The PDK used here is IHP SG13G2 with a modified .lib file: the timing, capacitance and power values were changed, while the .lef, .gds and wire RC files are unchanged. All results below are for the modified .lib, and differ from what the original PDK gives.

[src/rtl/data_memory.sv]
// Word-organised data memory with a 1-cycle registered read port.
// It also has a byte-stream program loader that packs little-endian bytes into words.
module data_memory #(
    parameter int DEPTH  = 128,
    parameter int ADDR_W = 8
) (
    input  logic              clk,
    input  logic              rst,
    input  logic              req_valid,
    output logic              req_ready,
    input  logic [ADDR_W-1:0] addr,
    input  logic              we,
    input  logic [15:0]       wdata,
    output logic [15:0]       rdata,
    output logic              rvalid,
    input  logic              ld_start,
    input  logic              ld_valid,
    input  logic [7:0]        ld_byte,
    input  logic              ld_end,
    output logic              ld_done,
    output logic [1:0]        state
);

    localparam int IDX_W  = ADDR_W - 1;
    localparam int MEM_AW = (DEPTH > 1) ? $clog2(DEPTH) : 1;
    localparam logic [IDX_W:0] DEPTH_L = (IDX_W + 1)'(DEPTH);

    // state encoding on the debug port: IDLE=0, READ=1, LOAD=2
    typedef enum logic [1:0] {
        IDLE = 2'd0,
        READ = 2'd1,
        LOAD = 2'd2
    } state_t;

    state_t            cur_state;
    logic [15:0]       mem [DEPTH];
    logic [ADDR_W-1:0] ptr;
    logic [7:0]        hold;

    logic [IDX_W-1:0]  req_idx;
    logic              hs;
    logic              ld_consume;
    logic              ld_exit;
    logic [ADDR_W-1:0] ptr_nxt;
    logic [7:0]        hold_nxt;
    logic              mem_we;
    logic [IDX_W-1:0]  widx;
    logic [15:0]       wd;
    logic              unused;

    assign unused     = addr[0];
    assign state      = cur_state;
    assign req_ready  = (cur_state == IDLE) && !ld_start;
    assign req_idx    = addr[ADDR_W-1:1];
    assign hs         = req_valid && req_ready;
    assign ld_consume = (cur_state == LOAD) && ld_valid;
    assign ptr_nxt    = ld_consume ? ptr + 1'b1 : ptr;
    assign hold_nxt   = (ld_consume && !ptr[0]) ? ld_byte : hold;
    assign ld_exit    = (cur_state == LOAD) && (ld_end || (ld_consume && (&ptr)));

    function automatic logic in_range(input logic [IDX_W-1:0] idx);
        return {1'b0, idx} < DEPTH_L;
    endfunction

    // Single write port shared by requester writes, loader word writes and the
    // final flush of a dangling low byte; these never coincide.
    always_comb begin
        mem_we = 1'b0;
        widx   = '0;
        wd     = '0;
        if (hs && we) begin
            mem_we = 1'b1;
            widx   = req_idx;
            wd     = wdata;
        end else if (ld_consume && ptr[0]) begin
            mem_we = 1'b1;
            widx   = ptr[ADDR_W-1:1];
            wd     = {ld_byte, hold};
        end else if (ld_exit && ptr_nxt[0]) begin
            mem_we = 1'b1;
            widx   = ptr_nxt[ADDR_W-1:1];
            wd     = {8'h00, hold_nxt};
        end
        mem_we = mem_we && !rst && in_range(widx);
    end

    always_ff @(posedge clk) begin
        if (mem_we) begin
            mem[widx[MEM_AW-1:0]] <= wd;
        end
    end

    always_ff @(posedge clk) begin
        if (rst) begin
            cur_state <= IDLE;
            rdata     <= 16'h0000;
            rvalid    <= 1'b0;
            ld_done   <= 1'b0;
            ptr       <= '0;
            hold      <= 8'h00;
        end else begin
            rvalid  <= 1'b0;
            ld_done <= 1'b0;
            case (cur_state)
                IDLE: begin
                    if (ld_start) begin
                        cur_state <= LOAD;
                        ptr       <= '0;
                        hold      <= 8'h00;
                    end else if (hs && !we) begin
                        rdata     <= in_range(req_idx) ? mem[req_idx[MEM_AW-1:0]] : 16'h0000;
                        rvalid    <= 1'b1;
                        cur_state <= READ;
                    end
                end
                READ: cur_state <= IDLE;
                LOAD: begin
                    ptr  <= ptr_nxt;
                    hold <= hold_nxt;
                    if (ld_exit) begin
                        cur_state <= IDLE;
                        ld_done   <= 1'b1;
                    end
                end
                default: cur_state <= IDLE;
            endcase
        end
    end

endmodule

[config.mk]
export PLATFORM = ihp-sg13g2
export DESIGN_NAME = data_memory
export DESIGN_NICKNAME = d
export VERILOG_FILES = /design/src/rtl/data_memory.sv
export SDC_FILE = /design/constraint.sdc
export NUM_CORES = 2
export LEC_CHECK = 0
export ABC_AREA = 0
export BUFFER_PORTS_ARGS = -buffer_cell sg13g2_buf_2
export CAP_MARGIN = 20
export CORE_UTILIZATION = 25
export DETAILED_ROUTE_END_ITERATION = 8
export LIB_FILES = /design/modified/sg13g2_stdcell_typ_1p20V_25C.lib
export PLACE_DENSITY = 0.51
export SYNTH_ARGS = -nofsm -noshare
export SYNTH_HDL_FRONTEND = slang
export SYNTH_SLANG_ARGS = --single-unit
[constraint.sdc]
create_clock -name clk -period 5 [get_ports clk]
set_input_delay 0.25 -clock clk [delete_from_list [all_inputs] [get_ports clk]]
set_output_delay 0.25 -clock clk [all_outputs]
set_load 0.1 [all_outputs]
[ihp-sg13g2_excerpts/config.mk]
# Excerpt of ihp-sg13g2/config.mk
# The design's config.mk overrides what is set with ?=.
export DONT_USE_CELLS += \
sg13g2_lgcp_1 \
sg13g2_sighold \
sg13g2_slgcp_1 \
sg13g2_dfrbp_2
export IO_PLACER_V ?= Metal2
export IO_PLACER_H ?= Metal3
export MIN_ROUTING_LAYER    ?= Metal2
export MAX_ROUTING_LAYER    ?= Metal5
[ihp-sg13g2_excerpts/tech.lef]
# Excerpt of ihp-sg13g2/lef/sg13g2_tech.lef
LAYER Metal1
  TYPE ROUTING ;
  DIRECTION HORIZONTAL ;
  PITCH 0.42 ;
  WIDTH 0.16 ;
END Metal1
LAYER Metal2
  TYPE ROUTING ;
  DIRECTION VERTICAL ;
  PITCH 0.48 ;
  WIDTH 0.20 ;
END Metal2
LAYER Metal3
  TYPE ROUTING ;
  DIRECTION HORIZONTAL ;
  PITCH 0.42 ;
  WIDTH 0.20 ;
END Metal3
LAYER Metal4
  TYPE ROUTING ;
  DIRECTION VERTICAL ;
  PITCH 0.48 ;
  WIDTH 0.20 ;
END Metal4
LAYER Metal5
  TYPE ROUTING ;
  DIRECTION HORIZONTAL ;
  PITCH 0.42 ;
  WIDTH 0.20 ;
END Metal5
# Excerpt of ihp-sg13g2/lef/sg13g2_stdcell.lef
SITE CoreSite
  CLASS CORE ;
  SIZE 0.48 BY 3.78 ;
END CoreSite
[ihp-sg13g2_excerpts/setRC.tcl]
# Excerpt of ihp-sg13g2/setRC.tcl
# Resistance in kohm and capacitance in pF, per um of wire. Final timing uses extracted values instead.
set_layer_rc -layer Metal2 -resistance 2.53519E-03 -capacitance 1.69121E-04
set_layer_rc -layer Metal3 -resistance 1.54329E-03 -capacitance 1.82832E-04
set_layer_rc -layer Metal4 -resistance 6.31424E-04 -capacitance 1.66454E-04
set_layer_rc -layer Metal5 -resistance 6.84051E-04 -capacitance 8.57431E-05
set_wire_rc -signal -resistance 2.07259E-03 -capacitance 1.73072E-04
set_wire_rc -clock -resistance 2.48603E-03 -capacitance 1.44812E-04
[ihp-sg13g2_excerpts/modified/cells.lib]
/* modified .lib (not the original values) */
/* Excerpt of the modified library that the flow read. It holds, for a selection of cell families,
   the type with the most instances after synthesis. It also covers part of the worst setup path
   after synthesis. Some of that path's arcs have their delay table, with only the index points near
   the path's slews and loads. Of an arc's conditions, only those that set its delay on the path are
   kept. Further tables are examples, with their first few index points only. Everything else is
   left out. */
/* /design/modified/sg13g2_stdcell_typ_1p20V_25C.lib (modified) */
library (sg13g2_stdcell_typ_1p20V_25C) {
  delay_model : table_lookup;
  capacitive_load_unit (1,pf);
  leakage_power_unit : "1pW";
  time_unit : "1ns";
  voltage_unit : "1V";
  nom_voltage : 1.2;
  power_lut_template (POWER_7x7ds1) {
    variable_1 : input_transition_time;
    variable_2 : total_output_net_capacitance;
  }
  lu_table_template (TIMING_DELAY_7x7ds1) {
    variable_1 : input_net_transition;
    variable_2 : total_output_net_capacitance;
  }
  power_lut_template (passive_POWER_7x1ds1) {
    variable_1 : input_transition_time;
  }
  cell (sg13g2_a21oi_1) {
    area : 9.072;
    cell_leakage_power : 69.831;
    pin (Y) {
      direction : "output";
      function : "!((A1*A2)+B1)";
    }
    pin (A1) {
      direction : "input";
      capacitance : 0.00280295;
    }
    pin (A2) {
      direction : "input";
      capacitance : 0.00283603;
    }
    pin (B1) {
      direction : "input";
      capacitance : 0.00267681;
    }
  }
  cell (sg13g2_a22oi_1) {
    area : 10.8486;
    pin (Y) {
      direction : "output";
      function : "!((A1*A2)+(B1*B2))";
      timing () {
        related_pin : "B1";
        timing_sense : negative_unate;
        timing_type : combinational;
        when : "(A1 * !A2)";
        cell_rise (TIMING_DELAY_7x7ds1) {
          index_1 ("0.0186, 0.0966");
          index_2 ("0.001, 0.0234");
          values ( \
            "0.0541616, 0.179821", \
            "0.0832139, 0.213966" \
          );
        }
      }
    }
    pin (A1) {
      direction : "input";
      capacitance : 0.00288636;
    }
    pin (A2) {
      direction : "input";
      capacitance : 0.00287899;
    }
    pin (B1) {
      direction : "input";
      capacitance : 0.00282522;
    }
    pin (B2) {
      direction : "input";
      capacitance : 0.00280431;
    }
  }
  cell (sg13g2_and2_1) {
    area : 9.072;
    cell_leakage_power : 111.464;
    pin (X) {
      direction : "output";
      function : "(A*B)";
      timing () {
        related_pin : "A";
        timing_sense : positive_unate;
        timing_type : combinational;
        cell_rise (TIMING_DELAY_7x7ds1) {
          index_1 ("0.0186, 0.0966");
          index_2 ("0.001, 0.0234");
          values ( \
            "0.0636456, 0.129679", \
            "0.0945477, 0.161515" \
          );
        }
      }
    }
    pin (A) {
      direction : "input";
      capacitance : 0.00259341;
    }
    pin (B) {
      direction : "input";
      capacitance : 0.00258684;
    }
  }
  cell (sg13g2_buf_4) {
    area : 14.5152;
    cell_leakage_power : 195.665;
    pin (X) {
      direction : "output";
      function : "A";
    }
    pin (A) {
      direction : "input";
      capacitance : 0.00333193;
    }
  }
  cell (sg13g2_buf_8) {
    area : 23.5872;
    pin (X) {
      direction : "output";
      function : "A";
      timing () {
        related_pin : "A";
        timing_sense : positive_unate;
        timing_type : combinational;
        cell_rise (TIMING_DELAY_7x7ds1) {
          index_1 ("0.0186, 0.0966, 0.174, 0.3294, 0.6408");
          index_2 ("0.001, 0.1872, 0.312");
          values ( \
            "0.064251, 0.148018, 0.198465", \
            "0.10773, 0.192849, 0.243125", \
            "0.136017, 0.223394, 0.273562", \
            "0.176921, 0.26943, 0.319192", \
            "0.233317, 0.336815, 0.385769" \
          );
        }
      }
    }
    pin (A) {
      direction : "input";
      capacitance : 0.0077092;
    }
  }
  cell (sg13g2_dfrbpq_1) {
    area : 48.9888;
    cell_leakage_power : 556.462;
    pin (Q) {
      direction : "output";
      function : "IQ";
      timing () {
        related_pin : "CLK";
        timing_sense : non_unate;
        timing_type : rising_edge;
        cell_rise (TIMING_DELAY_7x7ds1) {
          index_1 ("0.0186, 0.0966, 0.174");
          index_2 ("0.0648, 0.108");
          values ( \
            "0.266026, 0.360464", \
            "0.29597, 0.390471", \
            "0.316136, 0.410607" \
          );
        }
      }
    }
    pin (CLK) {
      direction : "input";
      capacitance : 0.00340671;
      internal_power () {
        rise_power (passive_POWER_7x1ds1) {
          index_1 ("0.0186, 0.0966, 0.174");
          values ( \
            "0.00872697, 0.0084218, 0.00844265" \
          );
        }
      }
    }
    pin (D) {
      direction : "input";
      capacitance : 0.00174613;
    }
    pin (RESET_B) {
      direction : "input";
      capacitance : 0.00625659;
    }
    ff (IQ,IQN) {
      clear : "RESET_B'";
      clocked_on : "CLK";
      next_state : "D";
    }
  }
  cell (sg13g2_inv_1) {
    area : 5.4432;
    cell_leakage_power : 48.5125;
    pin (Y) {
      direction : "output";
      function : "!(A)";
      timing () {
        related_pin : "A";
        timing_sense : negative_unate;
        timing_type : combinational;
        cell_rise (TIMING_DELAY_7x7ds1) {
          index_1 ("0.0186, 0.0966, 0.174");
          index_2 ("0.001, 0.0234");
          values ( \
            "0.0281736, 0.116309", \
            "0.0545718, 0.174509", \
            "0.0677592, 0.220611" \
          );
        }
      }
    }
    pin (A) {
      direction : "input";
      capacitance : 0.00286745;
    }
  }
  cell (sg13g2_mux2_1) {
    area : 18.144;
    cell_leakage_power : 140.413;
    pin (X) {
      direction : "output";
      function : "(!S*A0)+(S*A1)";
      timing () {
        related_pin : "S";
        timing_sense : negative_unate;
        timing_type : combinational;
        when : "(A0 * !A1)";
        cell_rise (TIMING_DELAY_7x7ds1) {
          index_1 ("0.0186, 0.0966");
          index_2 ("0.001, 0.0234");
          values ( \
            "0.131741, 0.210677", \
            "0.169704, 0.248758" \
          );
        }
      }
      internal_power () {
        related_pin : "S";
        rise_power (POWER_7x7ds1) {
          index_1 ("0.0186, 0.0966, 0.174");
          index_2 ("0.001, 0.0234, 0.039");
          values ( \
            "0.00998445, 0.0104031, 0.0104334", \
            "0.00988397, 0.0102814, 0.0103456", \
            "0.00984965, 0.0101692, 0.010237" \
          );
        }
      }
    }
    pin (A0) {
      direction : "input";
      capacitance : 0.00372594;
    }
    pin (A1) {
      direction : "input";
      capacitance : 0.00386538;
    }
    pin (S) {
      direction : "input";
      capacitance : 0.00676742;
    }
  }
  cell (sg13g2_nand2_1) {
    area : 7.2576;
    cell_leakage_power : 74.746;
    pin (Y) {
      direction : "output";
      function : "!(A*B)";
    }
    pin (A) {
      direction : "input";
      capacitance : 0.00366513;
    }
    pin (B) {
      direction : "input";
      capacitance : 0.00378221;
    }
  }
  cell (sg13g2_nand3_1) {
    area : 9.072;
    pin (Y) {
      direction : "output";
      function : "!(A*B*C)";
      timing () {
        related_pin : "A";
        timing_sense : negative_unate;
        timing_type : combinational;
        cell_fall (TIMING_DELAY_7x7ds1) {
          index_1 ("0.0186, 0.0966");
          index_2 ("0.001, 0.0234, 0.039");
          values ( \
            "0.0566692, 0.232513, 0.352565", \
            "0.0895526, 0.280034, 0.400769" \
          );
        }
      }
    }
    pin (A) {
      direction : "input";
      capacitance : 0.00365731;
    }
    pin (B) {
      direction : "input";
      capacitance : 0.00382205;
    }
    pin (C) {
      direction : "input";
      capacitance : 0.00378355;
    }
  }
  cell (sg13g2_nor2_1) {
    area : 7.2576;
    cell_leakage_power : 89.5574;
    pin (Y) {
      direction : "output";
      function : "!(A+B)";
    }
    pin (A) {
      direction : "input";
      capacitance : 0.00301027;
    }
    pin (B) {
      direction : "input";
      capacitance : 0.00288987;
    }
  }
  cell (sg13g2_nor3_2) {
    area : 16.3296;
    pin (Y) {
      direction : "output";
      function : "!(A+B+C)";
      timing () {
        related_pin : "B";
        timing_sense : negative_unate;
        timing_type : combinational;
        cell_fall (TIMING_DELAY_7x7ds1) {
          index_1 ("0.0186, 0.0966");
          index_2 ("0.001, 0.0468");
          values ( \
            "0.0210569, 0.0640206", \
            "0.0429401, 0.101986" \
          );
        }
      }
    }
    pin (A) {
      direction : "input";
      capacitance : 0.00570209;
    }
    pin (B) {
      direction : "input";
      capacitance : 0.00569428;
    }
    pin (C) {
      direction : "input";
      capacitance : 0.00551613;
    }
  }
  cell (sg13g2_o21ai_1) {
    area : 9.072;
    cell_leakage_power : 81.0496;
    pin (Y) {
      direction : "output";
      function : "!((A1+A2)*B1)";
      timing () {
        related_pin : "A1";
        timing_sense : negative_unate;
        timing_type : combinational;
        cell_rise (TIMING_DELAY_7x7ds1) {
          index_1 ("0.0186, 0.0966");
          index_2 ("0.001, 0.0234");
          values ( \
            "0.0855571, 0.286243", \
            "0.122046, 0.327721" \
          );
        }
      }
      internal_power () {
        related_pin : "B1";
        rise_power (POWER_7x7ds1) {
          index_1 ("0.0186, 0.0966, 0.174");
          index_2 ("0.001, 0.0234");
          values ( \
            "0.00179519, 0.00233957", \
            "0.00163261, 0.00208938", \
            "0.00178979, 0.00193604" \
          );
        }
      }
    }
    pin (A1) {
      direction : "input";
      capacitance : 0.00300068;
    }
    pin (A2) {
      direction : "input";
      capacitance : 0.00297313;
    }
    pin (B1) {
      direction : "input";
      capacitance : 0.00285657;
    }
  }
  cell (sg13g2_or2_1) {
    area : 9.072;
    cell_leakage_power : 122.938;
    pin (X) {
      direction : "output";
      function : "(A+B)";
      timing () {
        related_pin : "A";
        timing_sense : positive_unate;
        timing_type : combinational;
        cell_rise (TIMING_DELAY_7x7ds1) {
          index_1 ("0.0186, 0.0966, 0.174");
          index_2 ("0.001, 0.0234");
          values ( \
            "0.0653854, 0.141916", \
            "0.108495, 0.185632", \
            "0.136297, 0.214442" \
          );
        }
      }
    }
    pin (A) {
      direction : "input";
      capacitance : 0.00261688;
    }
    pin (B) {
      direction : "input";
      capacitance : 0.00243495;
    }
  }
  cell (sg13g2_tiehi) {
    area : 7.2576;
    cell_leakage_power : 61.5501;
    pin (L_HI) {
      direction : "output";
      function : "1";
    }
  }
  cell (sg13g2_xnor2_1) {
    area : 14.5152;
    cell_leakage_power : 179.186;
    pin (Y) {
      direction : "output";
      function : "!(A^B)";
      timing () {
        related_pin : "A";
        timing_sense : non_unate;
        timing_type : combinational;
        cell_rise (TIMING_DELAY_7x7ds1) {
          index_1 ("0.0186, 0.0966, 0.174");
          index_2 ("0.001, 0.0234, 0.039");
          values ( \
            "0.0674512, 0.231155, 0.34267", \
            "0.101603, 0.271043, 0.38301", \
            "0.122819, 0.305495, 0.418429" \
          );
        }
      }
    }
    pin (A) {
      direction : "input";
      capacitance : 0.00567801;
    }
    pin (B) {
      direction : "input";
      capacitance : 0.00513919;
    }
  }
}
(results with the modified .lib)
-- Cells and area after synthesis, for the excerpt's cell types
- instances and area (library cell ; count ; total area (um^2)):
    dfrbpq_1 ; 2084 ; 102092.7
    mux2_1 ; 1090 ; 19777.0
    o21ai_1 ; 683 ; 6196.2
    nand2_1 ; 667 ; 4840.8
    nor2_1 ; 556 ; 4035.2
    a21oi_1 ; 543 ; 4926.1
    buf_4 ; 303 ; 4398.1
    buf_8 ; 229 ; 5401.5
    nand3_1 ; 69 ; 626.0
    a22oi_1 ; 63 ; 683.5
    and2_1 ; 55 ; 499.0
    inv_1 ; 24 ; 130.6
    or2_1 ; 15 ; 136.1
    nor3_2 ; 2 ; 32.7
    xnor2_1 ; 1 ; 14.5
    tiehi ; 1 ; 7.3
    other types (21) ; 1296 ; 29271.7
    total ; 7681 ; 183068.8

-- Worst setup path after synthesis, arc by arc
No wires, ideal clock.
- kind: flip-flop to flip-flop
- launch clock arrival: 0.0000 ns
- arc by arc (library cell ; pins ; transitions ; input slew (ns) ; fanout ; load (pF) ; arc delay (ns)):
    dfrbpq_1 ; CLK->Q ; rise->rise ; 0.0000 ; 2 ; 0.1078 ; 0.3530
    buf_8 ; A->X ; rise->rise ; 0.3489 ; 9 ; 0.0318 ; 0.1959
    or2_1 ; A->X ; rise->rise ; 0.0504 ; 1 ; 0.0035 ; 0.0914
    buf_4 ; A->X ; rise->rise ; 0.0305 ; 7 ; 0.0235 ; 0.1099
    nor3_2 ; B->Y ; rise->fall ; 0.0470 ; 1 ; 0.0076 ; 0.0360
    buf_8 ; A->X ; fall->fall ; 0.0364 ; 10 ; 0.0387 ; 0.0976
    a22oi_1 ; B1->Y ; fall->rise ; 0.0351 ; 1 ; 0.0078 ; 0.0990
    buf_8 ; A->X ; rise->rise ; 0.1013 ; 6 ; 0.0219 ; 0.1190
    nand3_1 ; A->Y ; rise->fall ; 0.0325 ; 1 ; 0.0032 ; 0.0800
    buf_4 ; A->X ; fall->fall ; 0.0731 ; 5 ; 0.0285 ; 0.1241
    buf_16 ; A->X ; fall->fall ; 0.0436 ; 10 ; 0.0296 ; 0.0922
    or3_1 ; A->X ; fall->fall ; 0.0257 ; 1 ; 0.0076 ; 0.1826
    buf_8 ; A->X ; fall->fall ; 0.0558 ; 7 ; 0.0553 ; 0.1150
    buf_16 ; A->X ; fall->fall ; 0.0426 ; 10 ; 0.0670 ; 0.0993
    mux2_1 ; S->X ; fall->rise ; 0.0335 ; 1 ; 0.0017 ; 0.1416
- arrival: 1.9366 ns
- required time: 4.9055 ns
- path slack: 2.9689 ns

(results with the modified .lib)
==> results.yml <==
placement:
  io_buffers: 58
  place.gp.congestion: 0.4992
  dp_slack_ps: 815.3
  placedCellCount: 10020
  place_hpwl_um: 356800
worst_setup_path:
  critPathSlowestCell: "nand3_1"
  r2r_setup_slack_ps: 1010
  required_ps: 5400
  setup.worst_path.class: "in2reg"
  path_max_fanout: 8
  critPathArrivalTime_ps: 4640
  start_kind: "input pin"
  path_cells: "dlygate4sd3_1, buf_2, nand2b_1, nor3_2, buf_1, o21ai_1, nor4_2, nand3_1, buf_1, o21ai_1"
  slowest_delay_ps: 1100
  cp-end-kind: "flop"
synth:
  synthCells: 7681
  syn-cell-area_um2: 183100
  synth.distinct_cells: 37
  synth.avg_cell_area_um2: 23.83
  yosysSeqAreaShare: 0.5577
  synth_warnings: 1
  synth-seq-cells: 2084
timing:
  period_share: 0.8480
  tns_ps: 0
  skew_ps: 28.61
  worst_slack_ps: 760.1
  drv_fanout: 1
  worstMarginPinSlew_ps: 1199
  slew_viol_final: 0
  grt_setup_unrepaired: "no"
  setup_viol: 0
  fin_crit_ps: 4240
  holdWs_ps: 239.3
  max_freq_mhz: 235.9
  slew-limit-headroom: 0.5220
  hold_violations: 0
floorplanning:
  coreArea_um2: 730700
  taps: 0
  start_util: 0.2505
  die_x_um: 890.7
  fp.dieH_um: 890.7
  core.rowCount: 226
  die_area_um2: 793400
  ios: 60
clock_tree:
  cts_buffers: 334
  root_buffer: "buf_16"
  clockBufferDepth: 4
  insertion_delay_ps: 530
  clk_pin_slew_ps: 30
  ctsHtreeMaxLevel: 6
  clock_sinks: 2084
  ctsResizeCount: 0
  postCtsSetupRepairBufs: 0
  cts_tree: "done"
status:
  violations: "max-fanout violations"
  status: "finished, violations left"
grt:
  overflow: 0
  grt_max_degree: 9
  antenna_found_initial: 21
  grt_pass1_vias: 67580
  grtUsageTotal: 0.07207
  grt_pass1_wl_um: 626400
min_path:
  worstHoldPathType: "reg2reg"
layout:
  drive_above_1_share: 0.06073
  fin_nets: 10410
  area.growth.synth_to_final_pct: 14.64
  seqCellArea_um2: 102100
  fillers: 47250
  fin_cells: 10410
  multi_input_area_um2: 66160
routing:
  drc: 0
  dr_total_vias: 64200
  top_layer_used: "Metal5"
  dr.pass1.iters: 5
  antenna_left: 0
  wl_per_cell_um: 43.97
  routed_wl_um: 457900
  wl_metal2_um: 221600
  metal3_length_um: 223300
  drt_first_iter_violations: 3586
  vias_per_cell: 6.164
  wl_metal4_um: 12220
power_and_ir_drop:
  ir_worst_vdd_uv: 3734
  leakage_nw: 35190
  p_per_area_nw_per_um2: 160.3
run:
  max_cap_violations: 0
==> layout make-up <==
type / instances / area share
inverters: 24 / 0.0006225
tie cells: 2084 / 0.07207
repair buffers: 1223 / 0.04542
multi-input cells: 4621 / 0.3153
clock buffers: 370 / 0.07997
flip-flops and latches: 2084 / 0.4865
diodes: 8 / 0.0002075
==> per-stage QoR <==
| step | power (mW) | util | area [um2] |
|---|---|---|---|
| 3_3_place_gp | 19.95 | 0.2639 | 192800 |
| 3_5_place_dp | 19.96 | 0.2639 | 192800 |
| 6_report | 33.65 | 0.2872 | 209900 |
| 4_1_cts | 33.63 | 0.2872 | 209800 |
| 5_1_grt | 34.41 | 0.2872 | 209800 |
| 2_1_floorplan | 19.50 | - | 198200 |
==> critical path, delay by kind of cell <==
family / cells / cell delay, ps
buf+inv: 4 / 1480
simple gates: 4 / 2350
compound gates: 2 / 550
==> sequential cells by signal, indices dropped and copies added (netlist names) <==
name / cells
mem: 2048
ptr: 8
rvalid: 1
hold: 8
state: 2
ld_done: 1
rdata: 16
==> Yosys cell counts, drive strengths merged <==
cell | count | share of area
nand2 | 680 | 0.027
xnor2 | 1 | 0.000079
and2 | 55 | 0.0027
a221oi | 37 | 0.0029
nor4 | 22 | 0.0015
dfrbpq | 2084 | 0.56
or3 | 6 | 0.00042
nor2b | 34 | 0.0017
a22oi | 63 | 0.0037
o21ai | 683 | 0.034
nand3 | 69 | 0.0034
tiehi | 1 | 0.000040
nand3b | 8 | 0.00056
nand2b | 70 | 0.0037
mux2 | 1090 | 0.11
nand4 | 13 | 0.00077
and4 | 7 | 0.00056
nor3 | 68 | 0.0034
a21oi | 549 | 0.027
or2 | 15 | 0.00074
or4 | 3 | 0.00024
nor2 | 587 | 0.024
buf | 951 | 0.080
mux4 | 545 | 0.11
and3 | 1 | 0.000069
a21o | 15 | 0.0010
inv | 24 | 0.00071
==> layout by cell type (no fill, tap or decap), drive strengths merged <==
| master | count |
|---|---|
| or2 | 15 |
| nand4 | 13 |
| mux2 | 1090 |
| nand3b | 8 |
| nor4 | 22 |
| nor3 | 68 |
| or3 | 6 |
| and3 | 1 |
| nor2 | 587 |
| and2 | 55 |
| buf | 1581 |
| mux4 | 545 |
| a21o | 15 |
| inv | 24 |
| nand3 | 69 |
| or4 | 3 |
| a22oi | 63 |
| o21ai | 683 |
| dlygate4sd3 | 12 |
| dfrbpq | 2084 |
| nor2b | 34 |
| antennanp | 8 |
| and4 | 7 |
| nand2b | 70 |
| a221oi | 37 |
| a21oi | 549 |
| xnor2 | 1 |
| tiehi | 2084 |
| nand2 | 680 |
==> kinds of logic after synthesis <==
kind of cell / count (synthesis) / synth area share
flip-flops: 2084 / 0.5577
multiplexers: 1635 / 0.2215
buffers and inverters: 975 / 0.08088
XOR/XNOR: 1 / 0.00007929
other: 1 / 0.00003964
AO/OA/AOI/OAI: 1347 / 0.06894
AND/OR/NAND/NOR: 1638 / 0.07092
==> where the power goes <==
part	total (mW)	switching (mW)	internal (mW)
Combinational	1.73	1.02	0.710
Sequential	18.1	0.0678	18.0
Clock	13.8	5.75	8.06
==> routing by layer <==
layer	up-vias	track usage
Metal5	-	0.0002454
Metal4	53	0.002442
Metal1	32860	-
Metal2	30260	0.1579
Metal3	1023	0.1294
==> final timing paths <==
kind | start | end | cells past startpoint
worst max-delay path | ld_start | mem[100][5] | 10
worst min-delay path | mem[75][1] | mem[75][1] | 2
worst max register to register | state[0] | mem[72][9] | 11
worst min register to register | mem[75][1] | mem[75][1] | 2
==> what timing repair did <==
action,4_1_cts,5_1_grt
hold buffers,12,0
hold endpoints to repair,14,0
endpoints found under the setup margin,0,0
Note: power is estimated with default switching activity, not from simulation.
